==> src/rtl/seg_scan_display.sv <==
// Eight-digit multiplexed seven-segment display controller.
// A debounced mode button picks one of five 32-bit CPU sources. The selected
// value is snapshotted once per scan frame so a frame never mixes two values.
// Anodes and segments are active-low and are registered together.
module seg_scan_display #(
    parameter int SCAN_BITS  = 17,
    parameter int DEB_CYCLES = 1000000
) (
    input  logic        clk,
    input  logic        rst,
    input  logic [31:0] led_data_in,
    input  logic [31:0] total_cycles,
    input  logic [31:0] condi_branch_num,
    input  logic [31:0] uncondi_branch_num,
    input  logic [31:0] bubble_num,
    input  logic        mode_btn,
    output logic [7:0]  an,
    output logic [7:0]  seg,
    output logic [2:0]  mode
);

    localparam logic [23:0] DEB_LAST = 24'(DEB_CYCLES - 1);

    // Button synchronizer, sync-valid pipeline and debouncer state
    logic        sync1_q, sync2_q;
    logic        vld1_q, vld2_q;
    logic        armed_q, armed_d;
    logic        stable_q, stable_d;
    logic        stable_prev_q;
    logic [23:0] cnt_q, cnt_d;
    logic        step;

    // Scan state
    logic [SCAN_BITS-1:0] prescaler_q, prescaler_d;
    logic [2:0]           idx_q, idx_d;
    logic [2:0]           mode_q, mode_d;
    logic [2:0]           mode_step;
    logic [31:0]          disp_val_q, disp_val_d;
    logic                 tick;

    // Output registers
    logic [7:0] an_q, an_d;
    logic [7:0] seg_q, seg_d;

    // Source table indexed by mode; unreachable codes read as zero
    logic [31:0] src_tab [8];
    assign src_tab[0] = led_data_in;
    assign src_tab[1] = total_cycles;
    assign src_tab[2] = condi_branch_num;
    assign src_tab[3] = uncondi_branch_num;
    assign src_tab[4] = bubble_num;
    generate
        for (genvar gi = 5; gi < 8; gi++) begin : g_unused_src
            assign src_tab[gi] = 32'h0;
        end
    endgenerate

    // Nibble per digit of the frozen display value
    logic [3:0] nib [8];
    generate
        for (genvar gi = 0; gi < 8; gi++) begin : g_nib
            assign nib[gi] = disp_val_q[4*gi +: 4];
        end
    endgenerate

    // Active-low hex glyphs, segment order {g,f,e,d,c,b,a}
    function automatic logic [6:0] hexfont(input logic [3:0] v);
        logic [6:0] f;
        case (v)
            4'h0: f = 7'h40;
            4'h1: f = 7'h79;
            4'h2: f = 7'h24;
            4'h3: f = 7'h30;
            4'h4: f = 7'h19;
            4'h5: f = 7'h12;
            4'h6: f = 7'h02;
            4'h7: f = 7'h78;
            4'h8: f = 7'h00;
            4'h9: f = 7'h10;
            4'hA: f = 7'h08;
            4'hB: f = 7'h03;
            4'hC: f = 7'h46;
            4'hD: f = 7'h21;
            4'hE: f = 7'h06;
            default: f = 7'h0E;
        endcase
        return f;
    endfunction

    // Two-flop synchronizer plus a valid pipeline so we know when sync2 reflects
    // the real pin rather than its reset value
    always_ff @(posedge clk or posedge rst) begin
        if (rst) begin
            sync1_q <= 1'b0;
            sync2_q <= 1'b0;
            vld1_q  <= 1'b0;
            vld2_q  <= 1'b0;
        end else begin
            sync1_q <= mode_btn;
            sync2_q <= sync1_q;
            vld1_q  <= 1'b1;
            vld2_q  <= vld1_q;
        end
    end

    // Debouncer: accept a new level after DEB_CYCLES consecutive mismatching clocks.
    // Stepping is armed only once a released button has been seen after reset,
    // so a button held through reset cannot produce a step.
    always_comb begin
        stable_d = stable_q;
        cnt_d    = cnt_q;
        armed_d  = armed_q | (vld2_q & ~sync2_q);
        if (sync2_q == stable_q) begin
            cnt_d = 24'd0;
        end else if (cnt_q == DEB_LAST) begin
            stable_d = sync2_q;
            cnt_d    = 24'd0;
        end else begin
            cnt_d = cnt_q + 24'd1;
        end
    end

    // Debouncer state registers
    always_ff @(posedge clk or posedge rst) begin
        if (rst) begin
            stable_q      <= 1'b0;
            stable_prev_q <= 1'b0;
            cnt_q         <= 24'd0;
            armed_q       <= 1'b0;
        end else begin
            stable_q      <= stable_d;
            stable_prev_q <= stable_q;
            cnt_q         <= cnt_d;
            armed_q       <= armed_d;
        end
    end

    assign step      = armed_q & stable_q & ~stable_prev_q;
    assign tick      = &prescaler_q;
    assign mode_step = (mode_q == 3'd4) ? 3'd0 : mode_q + 3'd1;

    // Scan next state: a step restarts the frame on the new source and wins over tick
    always_comb begin
        mode_d      = mode_q;
        prescaler_d = prescaler_q + SCAN_BITS'(1);
        idx_d       = idx_q;
        disp_val_d  = disp_val_q;
        if (step) begin
            mode_d      = mode_step;
            prescaler_d = '0;
            idx_d       = 3'd0;
            disp_val_d  = src_tab[mode_step];
        end else if (tick) begin
            idx_d = idx_q + 3'd1;
            if (idx_q == 3'd7) begin
                disp_val_d = src_tab[mode_q];
            end
        end
    end

    // Scan state registers
    always_ff @(posedge clk or posedge rst) begin
        if (rst) begin
            mode_q      <= 3'd0;
            prescaler_q <= '0;
            idx_q       <= 3'd0;
            disp_val_q  <= 32'h0;
        end else begin
            mode_q      <= mode_d;
            prescaler_q <= prescaler_d;
            idx_q       <= idx_d;
            disp_val_q  <= disp_val_d;
        end
    end

    // Anode/segment pair for the current digit; decimal point marks digit == mode
    always_comb begin
        an_d  = ~(8'b1 << idx_q);
        seg_d = {(idx_q == mode_q) ? 1'b0 : 1'b1, hexfont(nib[idx_q])};
    end

    // Output registers, anode and segments updated on the same edge
    always_ff @(posedge clk or posedge rst) begin
        if (rst) begin
            an_q  <= 8'hFF;
            seg_q <= 8'hFF;
        end else begin
            an_q  <= an_d;
            seg_q <= seg_d;
        end
    end

    assign an   = an_q;
    assign seg  = seg_q;
    assign mode = mode_q;

endmodule

==> config.mk <==
export PLATFORM = asap7
export DESIGN_NAME = seg_scan_display
export DESIGN_NICKNAME = d
export VERILOG_FILES = /design/src/rtl/seg_scan_display.sv
export SDC_FILE = /design/constraint.sdc
export NUM_CORES = 1
export LEC_CHECK = 0
export BUFFER_PORTS_ARGS = -buffer_cell BUFx2_ASAP7_75t_R
export CORE_ASPECT_RATIO = 1.5
export CORE_MARGIN = 2.5
export CORE_UTILIZATION = 57
export CORNER = BC
export CTS_CLUSTER_DIAMETER = 30
export CTS_CLUSTER_SIZE = 12
export DETAILED_ROUTE_END_ITERATION = 8
export PLACE_DENSITY = 0.83
export SLEW_MARGIN = 10
export SYNTH_ARGS = -nofsm -noshare
export SYNTH_HDL_FRONTEND = slang
export SYNTH_SLANG_ARGS = --single-unit
==> constraint.sdc <==
# times in ps, capacitances in fF
create_clock -name clk -period 375 [get_ports clk]
set_input_delay 75 -clock clk [delete_from_list [all_inputs] [get_ports clk]]
set_output_delay 75 -clock clk [all_outputs]
set_load 2 [all_outputs]
==> Yosys cells after proc, flatten, opt, wreduce, memory -nomap -nowiden <==
Memory sizes are Yosys's and may differ from the RTL's. A register that Yosys moved wholly into a read port is not among the register bits.
Cells that the tools add are included.
{ "word_totals": {"output_inout_bits": 19, "n_memories": 1, "regBits": 102, "mem_bits_ro": 112} }
{ "memory_table": {"columns": ["name", "words", "width", "rd", "rd_ports_with_merged_regs", "write_ports", "line", "source"], "rows": [
  ["(no name shown)", 16, 7, 1, 1, 0, "69", "case (v)"]
]} }
{ "op_classes": {"n_mux": 19, "n_lt_le_gt_ge": 3, "n_addsub": 4, "reduce_logical": 5, "eq_ne": 5, "bitwise": 11, "n_shift": 1} }
{ "ops": {"columns": ["operator", "count"], "rows": [
  ["32-bit two-way mux", 7],
  ["32-bit binary-select mux with 3-bit select", 2],
  ["24-bit two-way mux", 2],
  ["24-bit by 1-bit adder with 24-bit output (second input constant)", 1],
  ["24-bit by 20-bit == test with 1-bit output (second input constant)", 1],
  ["17-bit by 1-bit adder with 17-bit output (second input constant)", 1],
  ["17-bit two-way mux", 1],
  ["17-bit AND reduction", 1],
  ["4-bit binary-select mux with 3-bit select", 1],
  ["4-bit >= comparator (second input constant)", 3],
  ["3-bit NOT with 4-bit output", 3],
  ["3-bit two-way mux", 3],
  ["4-bit two-way mux", 2],
  ["8-bit NOT", 1],
  ["1-bit by 3-bit << shifter with 8-bit output (first input constant)", 1],
  ["3-bit by 1-bit adder with 3-bit output (second input constant)", 2],
  ["3-bit == test (second input constant)", 2],
  ["2-bit AND reduction", 2],
  ["2-bit nonzero test", 2],
  ["1-bit AND", 3],
  ["3-bit == test", 1],
  ["1-bit NOT", 3],
  ["1-bit == test", 1],
  ["1-bit two-way mux", 1],
  ["1-bit OR", 1]
]} }

==> Logic depth before layout (Yosys ltp) <==
Gate-level depths: netlist of run 1.
{ "logic_depth": {"ltp_word": 7, "ltp_mapped": 9, "depth_no_buf": 7} }

==> Least setup slack after synthesis of run 1 <==
OpenSTA, ideal clock, no wires.
{ "synth_timing": {"path_type": "flip-flop to flip-flop", "from": "reg prescaler_q[0]", "to": "reg disp_val_q[12]", "required_ps": 360.3, "arrival_time_ps": 293.4, "setup_ps": 14.7, "setup_slack_ps": 66.9, "stages_incl_launch_ff": 9, "period_less_slack_ps": 308.1, "cell_sequence": "DFFASRHQNx1 -> OR4x1 -> OR5x1 -> OR5x1 -> OR3x2 -> OAI21x1 -> BUFx6f -> BUFx6f -> AO21x1"} }
{ "synth_between": {"elab_chain_cells": 3} }
{ "synth_lines": {"columns": ["item", "line", "source"], "rows": [
  ["from (decl)", "34", "logic [SCAN_BITS-1:0] prescaler_q, prescaler_d;"],
  ["from (signal assigned)", "170", "prescaler_q <= prescaler_d;"],
  ["17-bit AND reduction", "139", "assign tick = &prescaler_q;"],
  ["2-bit nonzero test (no line)", null, null],
  ["2-bit AND reduction (no line)", null, null],
  ["to (signal assigned)", "172", "disp_val_q <= disp_val_d;"],
  ["to (decl)", "38", "logic [31:0] disp_val_q, disp_val_d;"]
]} }
Every way passes these cells.
A chain may end at the register's enable or synchronous reset.

==> Worst setup path in the final report of run 1 <==
{ "layout_timing": {"from": "reg prescaler_q[0]", "to": "reg disp_val_q[10]"} }
Same word-level chain as after synthesis.

==> results of run 1 <==
-- cell type report --
class,count,share of cell area
tap,126,0.0275
multi-input combinational,693,0.506
clock inverter,2,0.00131
sequential,102,0.289
clock buffer,13,0.0118
tie,103,0.0337
inverter,61,0.0201
timing repair buffer,197,0.110
-- worst paths after layout --
check / startpoint / endpoint / slack, ps / cells past startpoint
setup / recovery: prescaler_q[0] / disp_val_q[10] / 39 / 8
min in group asynchronous: rst / prescaler_q[13] / 64 / 2
setup reg to reg: prescaler_q[0] / disp_val_q[10] / 39 / 8
hold reg to reg: vld1_q / vld2_q / 31 / 1
max in group asynchronous: rst / disp_val_q[29] / 219 / 3
hold / removal: mode_btn / sync1_q / 22 / 1
-- metrics by stage --
| step | utilization | std cells | power, mW |
|---|---|---|---|
| 2_1_floorplan | - | 1023 | 0.333 |
| 3_3_place_gp | 0.674 | 1282 | 0.381 |
| 3_5_place_dp | 0.674 | 1282 | 0.382 |
| 4_1_cts | 0.683 | 1297 | 0.612 |
| 5_1_grt | 0.683 | 1297 | 0.630 |
| 6_report | 0.683 | 1297 | 0.612 |
-- worst max-delay path: cells and delay by family, from the launching register on --
kind                   cells  cell delay (ps)
AND/OR/NAND/NOR            6              208
flip-flops                 1               57
AO/OA/AOI/OAI              1               15
buffers and inverters      1               27
-- cell usage in the layout, fill, tap and decap left out, drive strengths merged --
cell / n
AO221: 18
OR3: 57
AO32: 13
BUF: 210
OR5: 4
OA211: 45
AO211: 1
OA21: 15
AO21: 151
OAI21: 12
XOR2: 13
AOI21: 3
AND2: 126
NAND2: 49
TIEHI: 103
DFFASRHQN: 102
AO22: 38
AND4: 4
INV: 63
AND3: 49
AND5: 1
OR4: 4
NOR2: 38
OR2: 46
OA222: 6
-- routing by layer --
| metal | up-vias | wire length (um) |
|---|---|---|
| M4 | 104 | 459 |
| M7 | - | 0 |
| M6 | 4 | 0 |
| M1 | 3631 | - |
| M5 | 6 | 198 |
| M3 | 622 | 1320 |
| M2 | 4875 | 844 |
-- sequential cells by signal, indices dropped and copies added (netlist names) --
name           cells
sync1_q            1
vld2_q             1
cnt_q             24
seg                8
mode               3
stable_q           1
idx_q              3
vld1_q             1
prescaler_q       17
stable_prev_q      1
disp_val_q        32
sync2_q            1
an                 8
armed_q            1
-- power by group through the flow --
| stage | combinational (mW) | sequential (mW) | clock (mW) |
|---|---|---|---|
| finish | 0.131 | 0.244 | 0.237 |
| global route | 0.137 | 0.244 | 0.249 |
| floorplan | 0.0807 | 0.252 | 0 |
| global placement | 0.129 | 0.252 | 0 |
| CTS | 0.130 | 0.244 | 0.238 |
| detailed placement | 0.130 | 0.252 | 0 |
-- logic make-up (layout without fill, tap and decap cells) --
group	after synthesis	count (layout)	synth area share
DFF	102	102	0.340
buffers and inverters	125	273	0.0667
and+or+nand+nor	378	378	0.293
AOI/OAI and AO/OA	302	302	0.282
xor gates and xnor gates	13	13	0.0183
other	1	103	0.000384
==> impl_results.md, run 1 <==
* Outcome: finished clean
* Antenna cells at 0
* RSZ-0062 raised after global routing: false
* CTS Buf Count at 9
* Cell Area, Synth at 114 um2
* Nets at 1330
* DP HPWL at 2200 um
* Die W at 16.5 um
* Clock Path Buffers at 2
* Worst Setup Path Type: register to register
* Setup WS post-layout at 39.1 ps
* Maximum VDD drop at 2.34 mV
* Placement row count at 63
* Setup Slack @ Placement at 46.6 ps
* PwrDens at 4580 mW/mm2
* Hold slack final at 22.1 ps
* Share of layout cells above drive strength 1 at 0.398
* GRT M4 Usage at 0.0614
* Crit-path cells: OR4x1 -> OR5x1 -> OR5x1 -> OR3x2 -> OAI21x1 -> BUFx6f -> AND3x1 -> OR3x1
* Post-synth top flop: DFFASRHQNx1
* Synth warn at 2
* Net Sw Power at 0.186 mW
* CTS tree: built
* Avg Inst Size Synth at 0.124 um2
* Detailed Route Iter0 Violations at 267
* Setup repair bufs after CTS at 0
* Pleak at 75.9 nW
* Final hold violation count at 0
* Initial Utilization at 0.582
* Filler Cell Count at 1118
* Int Power at 0.426 mW
* Core area at 196 um2
* Crit. End Element: register
* # DRC at 0
* Final Critical Period at 336 ps
* CP max stage cell: DFFASRHQNx1
* Synth Register Bits at 102
* Critical Path RT at 412 ps
* Post-DRT Antenna Nets at 0
* Pin count of the biggest net entering global routing at 55
* Dominant cell type by area after synthesis: DFFASRHQNx1
* Sw Ratio at 0.304
* First-pass GRT wire length at 4280 um
* Final setup TNS at 0 ps
* Clk pwr share at 0.387
* M2 Track Usage GR at 0.158
* Max_cap viols at 0
* H-Tree Level Count at 3
* Multi-input logic area at 67.6 um2
* Final period utilization at 0.896
* Post-route cell area at 134 um2
* Path type of the worst min-delay path: primary input to register
* Slew HR at 0.488
* Most frequent CP cell: OR5x1
* Worst Path Max Fanout at 46
* Gate power share at 0.214
* Die Y at 22.3 um
* Most common cell in the netlist: AO21x1
* Gr ovfl total at 0
* Synth top area cells: DFFASRHQNx1, AO21x1, AND2x2, OA211x2, AO22x1
* Io pins at 182
* GRT Overall Usage at 0.0878
* Worst-margin pin slew at 164 ps
* Vias at 9242
* Vias in the first global route at 8512
* GRT busiest layer: M3
* Clk Latency, worst-skew pair at 50 ps
* GR Util M3 at 0.171
* Post-placement cell area at 132 um2
* PostCTS Resize Cnt at 0
* Layout area overhead at 17.3%
* RePlAce Congestion at 0.558
* Syn Inst Count at 921
* DR WL/cell at 2.17 um
* IO buf count at 181
* CP startpoint kind: register
* Sink Count at 102
* 1st-pass router iterations at 4
* Fmax at 2980 MHz
* Fin. max-slew vios at 0
* Seq/Total Area, Yosys at 0.340
* Synth cell types at 28
* Critical path arrival at 373 ps
* Yosys top cell area share at 0.340
* Slowest stage delay, CP at 57 ps
* Commonest cells post-synth: AO21x1, AND2x2, DFFASRHQNx1
* Average vias per placed instance at 7.13
* Worst-path clk slew at 21 ps
* Reg area at 38.7 um2
* Final wirelength at 2820 um
* Final Setup Violations at 0
* CTS hold repair buffers at 0
* Final setup skew at 3.92 ps
* Die area at 369 um2
* CTS Root Cell: BUFx4
* Flop pwr share at 0.398
* Post-synth ARST share at 1.00
(Power assumes the default switching activity.)
==> run 2, diff against run 1 <==
Settings changed: CORE_MARGIN 2.5 to unset, PLACE_DENSITY 0.83 to 0.93.
==> run 2 against run 1 <==
- critical path depth grew 1
- non-clock buffer count is 1 higher
- global-route usage grew 3.1 points
- flip-flop and latch count did not move
- critical path type unchanged
- largest cell class unchanged
==> impl_results.md, run 2 (synthesis results as in run 1) <==
* Outcome: finished clean
* Most common cell after layout, fill and taps aside: BUFx2
* Vias at 9393 (+1.6%)
* Worst-path clk slew at 23 ps (+2 ps)
* CTS hold repair buffers at 0 (unchanged)
* IO buf count at 181 (unchanged)
* Post-DRT Antenna Nets at 0 (unchanged)
* Antenna cells at 0 (unchanged)
* Die area at 262 um2 (-29%)
* Final setup skew at 5.02 ps (+1.11 ps)
* Largest regs: disp_val_q x32, cnt_q x24, prescaler_q x17
* CTS Buf Count at 9 (unchanged)
* Int Power at 0.392 mW (-7.9%)
* Reg with most FFs: disp_val_q
* CTS Root Cell: BUFx4
* Worst-margin pin slew at 143 ps (-21.3 ps)
* Post-route cell area at 134 um2 (+0.21%)
* Die W at 13.5 um (-18%)
* Worst Path Max Fanout at 41 (-11%)
* Worst Setup Path Type: register to register
* Share of layout cells above drive strength 1 at 0.399 (+0.00103)
* CP max stage cell: DFFASRHQNx1
* Layout area overhead at 17.5%
* Sink Count at 102 (unchanged)
* RePlAce Congestion at 0.556 (-0.45%)
* Max reg flops at 32 (unchanged)
* Clock Path Buffers at 2 (unchanged)
* Pleak at 76.0 nW (+0.19%)
* Crit-path cells: OR4x1 -> OR5x1 -> OR5x1 -> OR3x2 -> OAI21x1 -> BUFx6f -> BUFx6f -> NOR2x1 -> AO21x1
* Max_cap viols at 0 (unchanged)
* # DRC at 0 (unchanged)
* Nets at 1331 (+0.075%)
* Clk Latency, worst-skew pair at 51 ps (about the same)
* GRT Overall Usage at 0.119 (+0.0311)
* Average vias per placed instance at 7.23 (+1.5%)
* Top cell family by delay on the critical path: simple AND/OR/NAND/NOR gates
* Final period utilization at 0.887 (-0.00831)
* Io pins at 182 (unchanged)
* Crit. End Element: register
* Final wirelength at 2550 um (-9.5%)
* Final Setup Violations at 0 (unchanged)
* Flop pwr share at 0.407 (+0.009)
* Sw Ratio at 0.344 (+0.0407)
* Worst R2R Setup Slack at 42 ps (+3 ps)
* Most frequent cells in the layout: BUFx2, AO21x1, AND2x2
* Maximum VDD drop at 2.04 mV (-13%)
* PwrDens at 4470 mW/mm2 (-2.4%)
* Critical Path RT at 421 ps (+9 ps)
* Final setup TNS at 0 ps (unchanged)
* 1st-pass router iterations at 4 (unchanged)
* Worst path bufs/invs at 2 (+1)
* Pin count of the biggest net entering global routing at 74 (+35%)
* H-Tree Level Count at 3 (unchanged)
* Placement row count at 63 (unchanged)
* PostCTS Resize Cnt at 0 (unchanged)
* CP startpoint kind: register
* Net Sw Power at 0.206 mW (+11%)
* Gr ovfl total at 0 (unchanged)
* Core area at 196 um2 (unchanged)
* RSZ-0062 raised after global routing: false
* Slew HR at 0.554 (+0.0667)
* Fmax at 3010 MHz (+0.94%)
* Fin. max-slew vios at 0 (unchanged)
* Final hold violation count at 0 (unchanged)
* Detailed Route Iter0 Violations at 200 (-25%)
* Vias in the first global route at 9034 (+6.1%)
* Die Y at 19.3 um (-13%)
* Critical path arrival at 379 ps (+6 ps)
* CTS tree: built
* Gate power share at 0.221 (+0.007)
* Post-placement cell area at 132 um2 (+0.15%)
* First-pass GRT wire length at 4100 um (-4.3%)
* Slowest stage delay, CP at 57 ps (about the same)
* Clk pwr share at 0.372 (-0.015)
* Initial Utilization at 0.582 (unchanged)
* DR WL/cell at 1.96 um (-9.6%)
* DP HPWL at 1980 um (-10%)
* Final Critical Period at 333 ps (-3.12 ps)
* Setup repair bufs after CTS at 0 (unchanged)
* Path type of the worst min-delay path: primary input to register
[run 2: changes by cell type in the layout (fill, tap and decap cells not counted), sizes merged]
cell     previous run  this run
INV                63        67
CKINVDC             0         1
BUF               210       207
[run 2: worst paths after layout]
check | startpoint | to | cells after the start
setup / recovery | prescaler_q[0] | disp_val_q[1] | 9
hold / removal | mode_btn | sync1_q | 1
setup reg to reg | prescaler_q[0] | disp_val_q[1] | 9
hold reg to reg | vld1_q | vld2_q | 1
max in group asynchronous | rst | idx_q[0] | 3
min in group asynchronous | rst | cnt_q[16] | 2
[run 2: worst register-to-register path: cells and delay by family (launching register included)]
kind	cells	stage delay [ps]
buffers and inverters	2	58
flip-flops	1	57
AND/OR/NAND/NOR	5	183
AO/OA/AOI/OAI	2	31
[run 2: layout make-up]
class                      instances  area [um2]
sequential                       102        38.7
clock buffer                       9       0.919
multi-input combinational        693        67.6
timing repair buffer             198        14.9
clock inverter                     7       0.904
tie                              103        4.51
fill                            1008        61.8
inverter                          61        2.68
tap                              126        3.67
[run 2: power by group through the flow]
stage	sequential [mW]	combinational, mW	clock [mW]
final	0.243	0.132	0.223
after global routing	0.244	0.138	0.233
after CTS	0.243	0.131	0.224
after detailed placement	0.252	0.131	0
after global placement	0.252	0.130	0
after floorplan	0.252	0.0807	0
[run 2: stage by stage]
step	utilization	hold slack (ps)	total power [mW]	worst slack, ps	cells
2_1_floorplan	-	30.8	0.333	16.3	1023
3_3_place_gp	0.675	31.3	0.382	54.2	1283
3_5_place_dp	0.675	31.1	0.383	48.1	1283
4_1_cts	0.684	20.0	0.598	42.6	1299
5_1_grt	0.684	19.0	0.615	32.4	1299
6_report	0.684	21.9	0.598	42.3	1299
[run 2: routing by layer]
metal  vias to the layer above  wire length, um  GRT usage
M1                        3634                -          -
M2                        4941              736      0.231
M3                         699             1370      0.268
M4                         119              309     0.0382
M5                           0              129     0.0401
M6                           0                0          0
M7                           -                0          0
==> run 3, diff against run 2 <==
Settings changed: HOLD_SLACK_MARGIN set to 15.0, PLACE_DENSITY 0.93 to 0.83.
==> run 3 against run 2 <==
- critical path depth fell by 1
- die area did not move
- non-clock buffer count fell by 3
- total power rose by 2.5%
- clock skew fell by 1.2 ps
- sequential share of layout area rose by 0.088 points
- utilization fell by 0.21 points
- largest power group unchanged
- highest routed layer unchanged
==> impl_results.md, run 3 (synthesis results as in run 1) <==
* Pleak at 75.6 nW (-0.61%)
* Max reg flops at 32 (unchanged)
* Io pins at 182 (unchanged)
* CP startpoint kind: register
* Antenna cells at 0 (unchanged)
* CTS Root Cell: BUFx4
* Outcome: finished clean
* Slew HR at 0.547 (-0.00711)
* IO buf count at 181 (unchanged)
* H-Tree Level Count at 3 (unchanged)
* Nets at 1328 (-0.23%)
* Vias in the first global route at 8783 (-2.8%)
* Reg with most FFs: disp_val_q
* Core area at 196 um2 (unchanged)
* Worst path bufs/invs at 1 (-1)
* 1st-pass router iterations at 4 (unchanged)
* R2R cell count at 8 (-1)
* RSZ-0062 raised after global routing: false
* Layout area overhead at 17.2%
* Die area at 262 um2 (unchanged)
* Worst R2R Setup Slack at 42 ps (about the same)
* Hold path endpoint: sync1_q
* Worst hold start: mode_btn
* Setup repair bufs after CTS at 0 (unchanged)
* Worst Setup Path Type: register to register
* Gr ovfl total at 0 (unchanged)
* Critical path arrival at 369 ps (-10 ps)
* Fin. max-slew vios at 0 (unchanged)
* Average vias per placed instance at 7.15 (-1.1%)
* Worst-margin pin slew at 145 ps (+2.28 ps)
* Vias at 9265 (-1.4%)
* Final Setup Violations at 0 (unchanged)
* PwrDens at 4600 mW/mm2 (+2.9%)
* GRT Overall Usage at 0.117 (-0.00163)
* Worst Path Max Fanout at 40 (-2.4%)
* Filler Cell Count at 1093 (+8.4%)
* CTS hold repair buffers at 0 (unchanged)
* Final Critical Period at 333 ps (+0.129 ps)
* Path type of the worst min-delay path: primary input to register
* Sink Count at 102 (unchanged)
* Final setup skew at 3.85 ps (-1.17 ps)
* CP max stage cell: DFFASRHQNx1
* Top cell family by delay on the critical path: simple AND/OR/NAND/NOR gates
* RePlAce Congestion at 0.561 (+0.99%)
* Post-DRT Antenna Nets at 0 (unchanged)
* Share of layout cells above drive strength 1 at 0.397 (-0.00206)
* Detailed Route Iter0 Violations at 318 (+59%)
* Final period utilization at 0.888 (about the same)
* Crit. End Element: register
* Total power at 0.613 mW (+2.5%)
* Critical Path RT at 411 ps (-10 ps)
* CTS Buf Count at 9 (unchanged)
* Most frequent cells in the layout: BUFx2, AO21x1, AND2x2
* Clock Path Buffers at 2 (unchanged)
* Crit-path cells: OR4x1 -> OR5x1 -> OR5x1 -> OR3x2 -> OAI21x1 -> BUFx6f -> AND3x1 -> OR3x1
* Clk Latency, worst-skew pair at 49 ps (-2 ps)
* Fmax at 3000 MHz (about the same)
* First-pass GRT wire length at 4010 um (-2.2%)
* Final wirelength at 2520 um (-1.2%)
* R2r startpoint: prescaler_q[0]
* Largest regs: disp_val_q x32, cnt_q x24, prescaler_q x17
* Most frequent CP cell: OR5x1
* PostCTS Resize Cnt at 0 (unchanged)
* Die W at 13.5 um (unchanged)
* RR Endpoint: disp_val_q[10]
* DR WL/cell at 1.95 um (-0.87%)
* Slowest stage delay, CP at 57 ps (about the same)
* CTS tree: built
* Pin count of the biggest net entering global routing at 67 (-9.5%)
* Final setup TNS at 0 ps (unchanged)
* Worst-path clk slew at 21 ps (-2 ps)
* Max_cap viols at 0 (unchanged)
* Die Y at 19.3 um (unchanged)
* Hold depth at 1 (unchanged)
* Placement row count at 63 (unchanged)
* Final hold violation count at 0 (unchanged)
* Maximum VDD drop at 2.72 mV (+33%)
* Most common cell after layout, fill and taps aside: BUFx2
* DP HPWL at 1910 um (-3.7%)
* # DRC at 0 (unchanged)
* Initial Utilization at 0.582 (unchanged)
[run 3: worst max path at each step]
stage                   start              to  slack, ps  depth (start not counted)
2_1_floorplan             rst           an[0]         16                          1
3_3_place_gp   prescaler_q[0]  disp_val_q[10]         55                          8
3_5_place_dp   prescaler_q[0]  disp_val_q[10]         53                          8
4_1_cts        prescaler_q[0]  disp_val_q[10]         49                          8
5_1_grt        prescaler_q[0]  disp_val_q[10]         36                          8
6_report       prescaler_q[0]  disp_val_q[10]         42                          8
[run 3: layout make-up]
cell class | count | area [um2] | share of cell area
clock buffer | 13 | 1.62 | 0.0121
clock inverter | 2 | 0.175 | 0.00131
inverter | 61 | 2.68 | 0.0201
multi-input combinational | 693 | 67.6 | 0.506
sequential | 102 | 38.7 | 0.290
tap | 126 | 3.67 | 0.0275
tie | 103 | 4.51 | 0.0338
timing repair buffer | 195 | 14.5 | 0.109
[run 3: stage by stage]
stage               cells  hold WS, ps  setup slack [ps]   util  instance area [um2]
CTS                  1295         20.9              48.5  0.682                  133
floorplan            1023         30.8              16.3      -                  118
finish               1295         22.3              42.1  0.682                  133
global placement     1280         31.1              54.8  0.673                  132
global route         1295         19.4              36.1  0.682                  133
detailed placement   1280         31.5              52.6  0.673                  132
[run 3: report_power, final]
| group | total (mW) | leakage (nW) | internal (mW) | switching [mW] |
|---|---|---|---|---|
| Clock | 0.238 | 1.42 | 0.109 | 0.129 |
| Sequential | 0.244 | 10.6 | 0.242 | 0.00179 |
| Combinational | 0.132 | 63.5 | 0.0778 | 0.0543 |
| Total | 0.613 | 75.6 | 0.428 | 0.185 |
[run 3: routing by layer]
metal	up-vias	global-route usage	wire, um
M1	3627	-	-
M2	4924	0.240	784
M3	622	0.251	1310
M4	92	0.0464	311
M5	0	0.0358	116
M6	0	0	0
M7	-	0	0
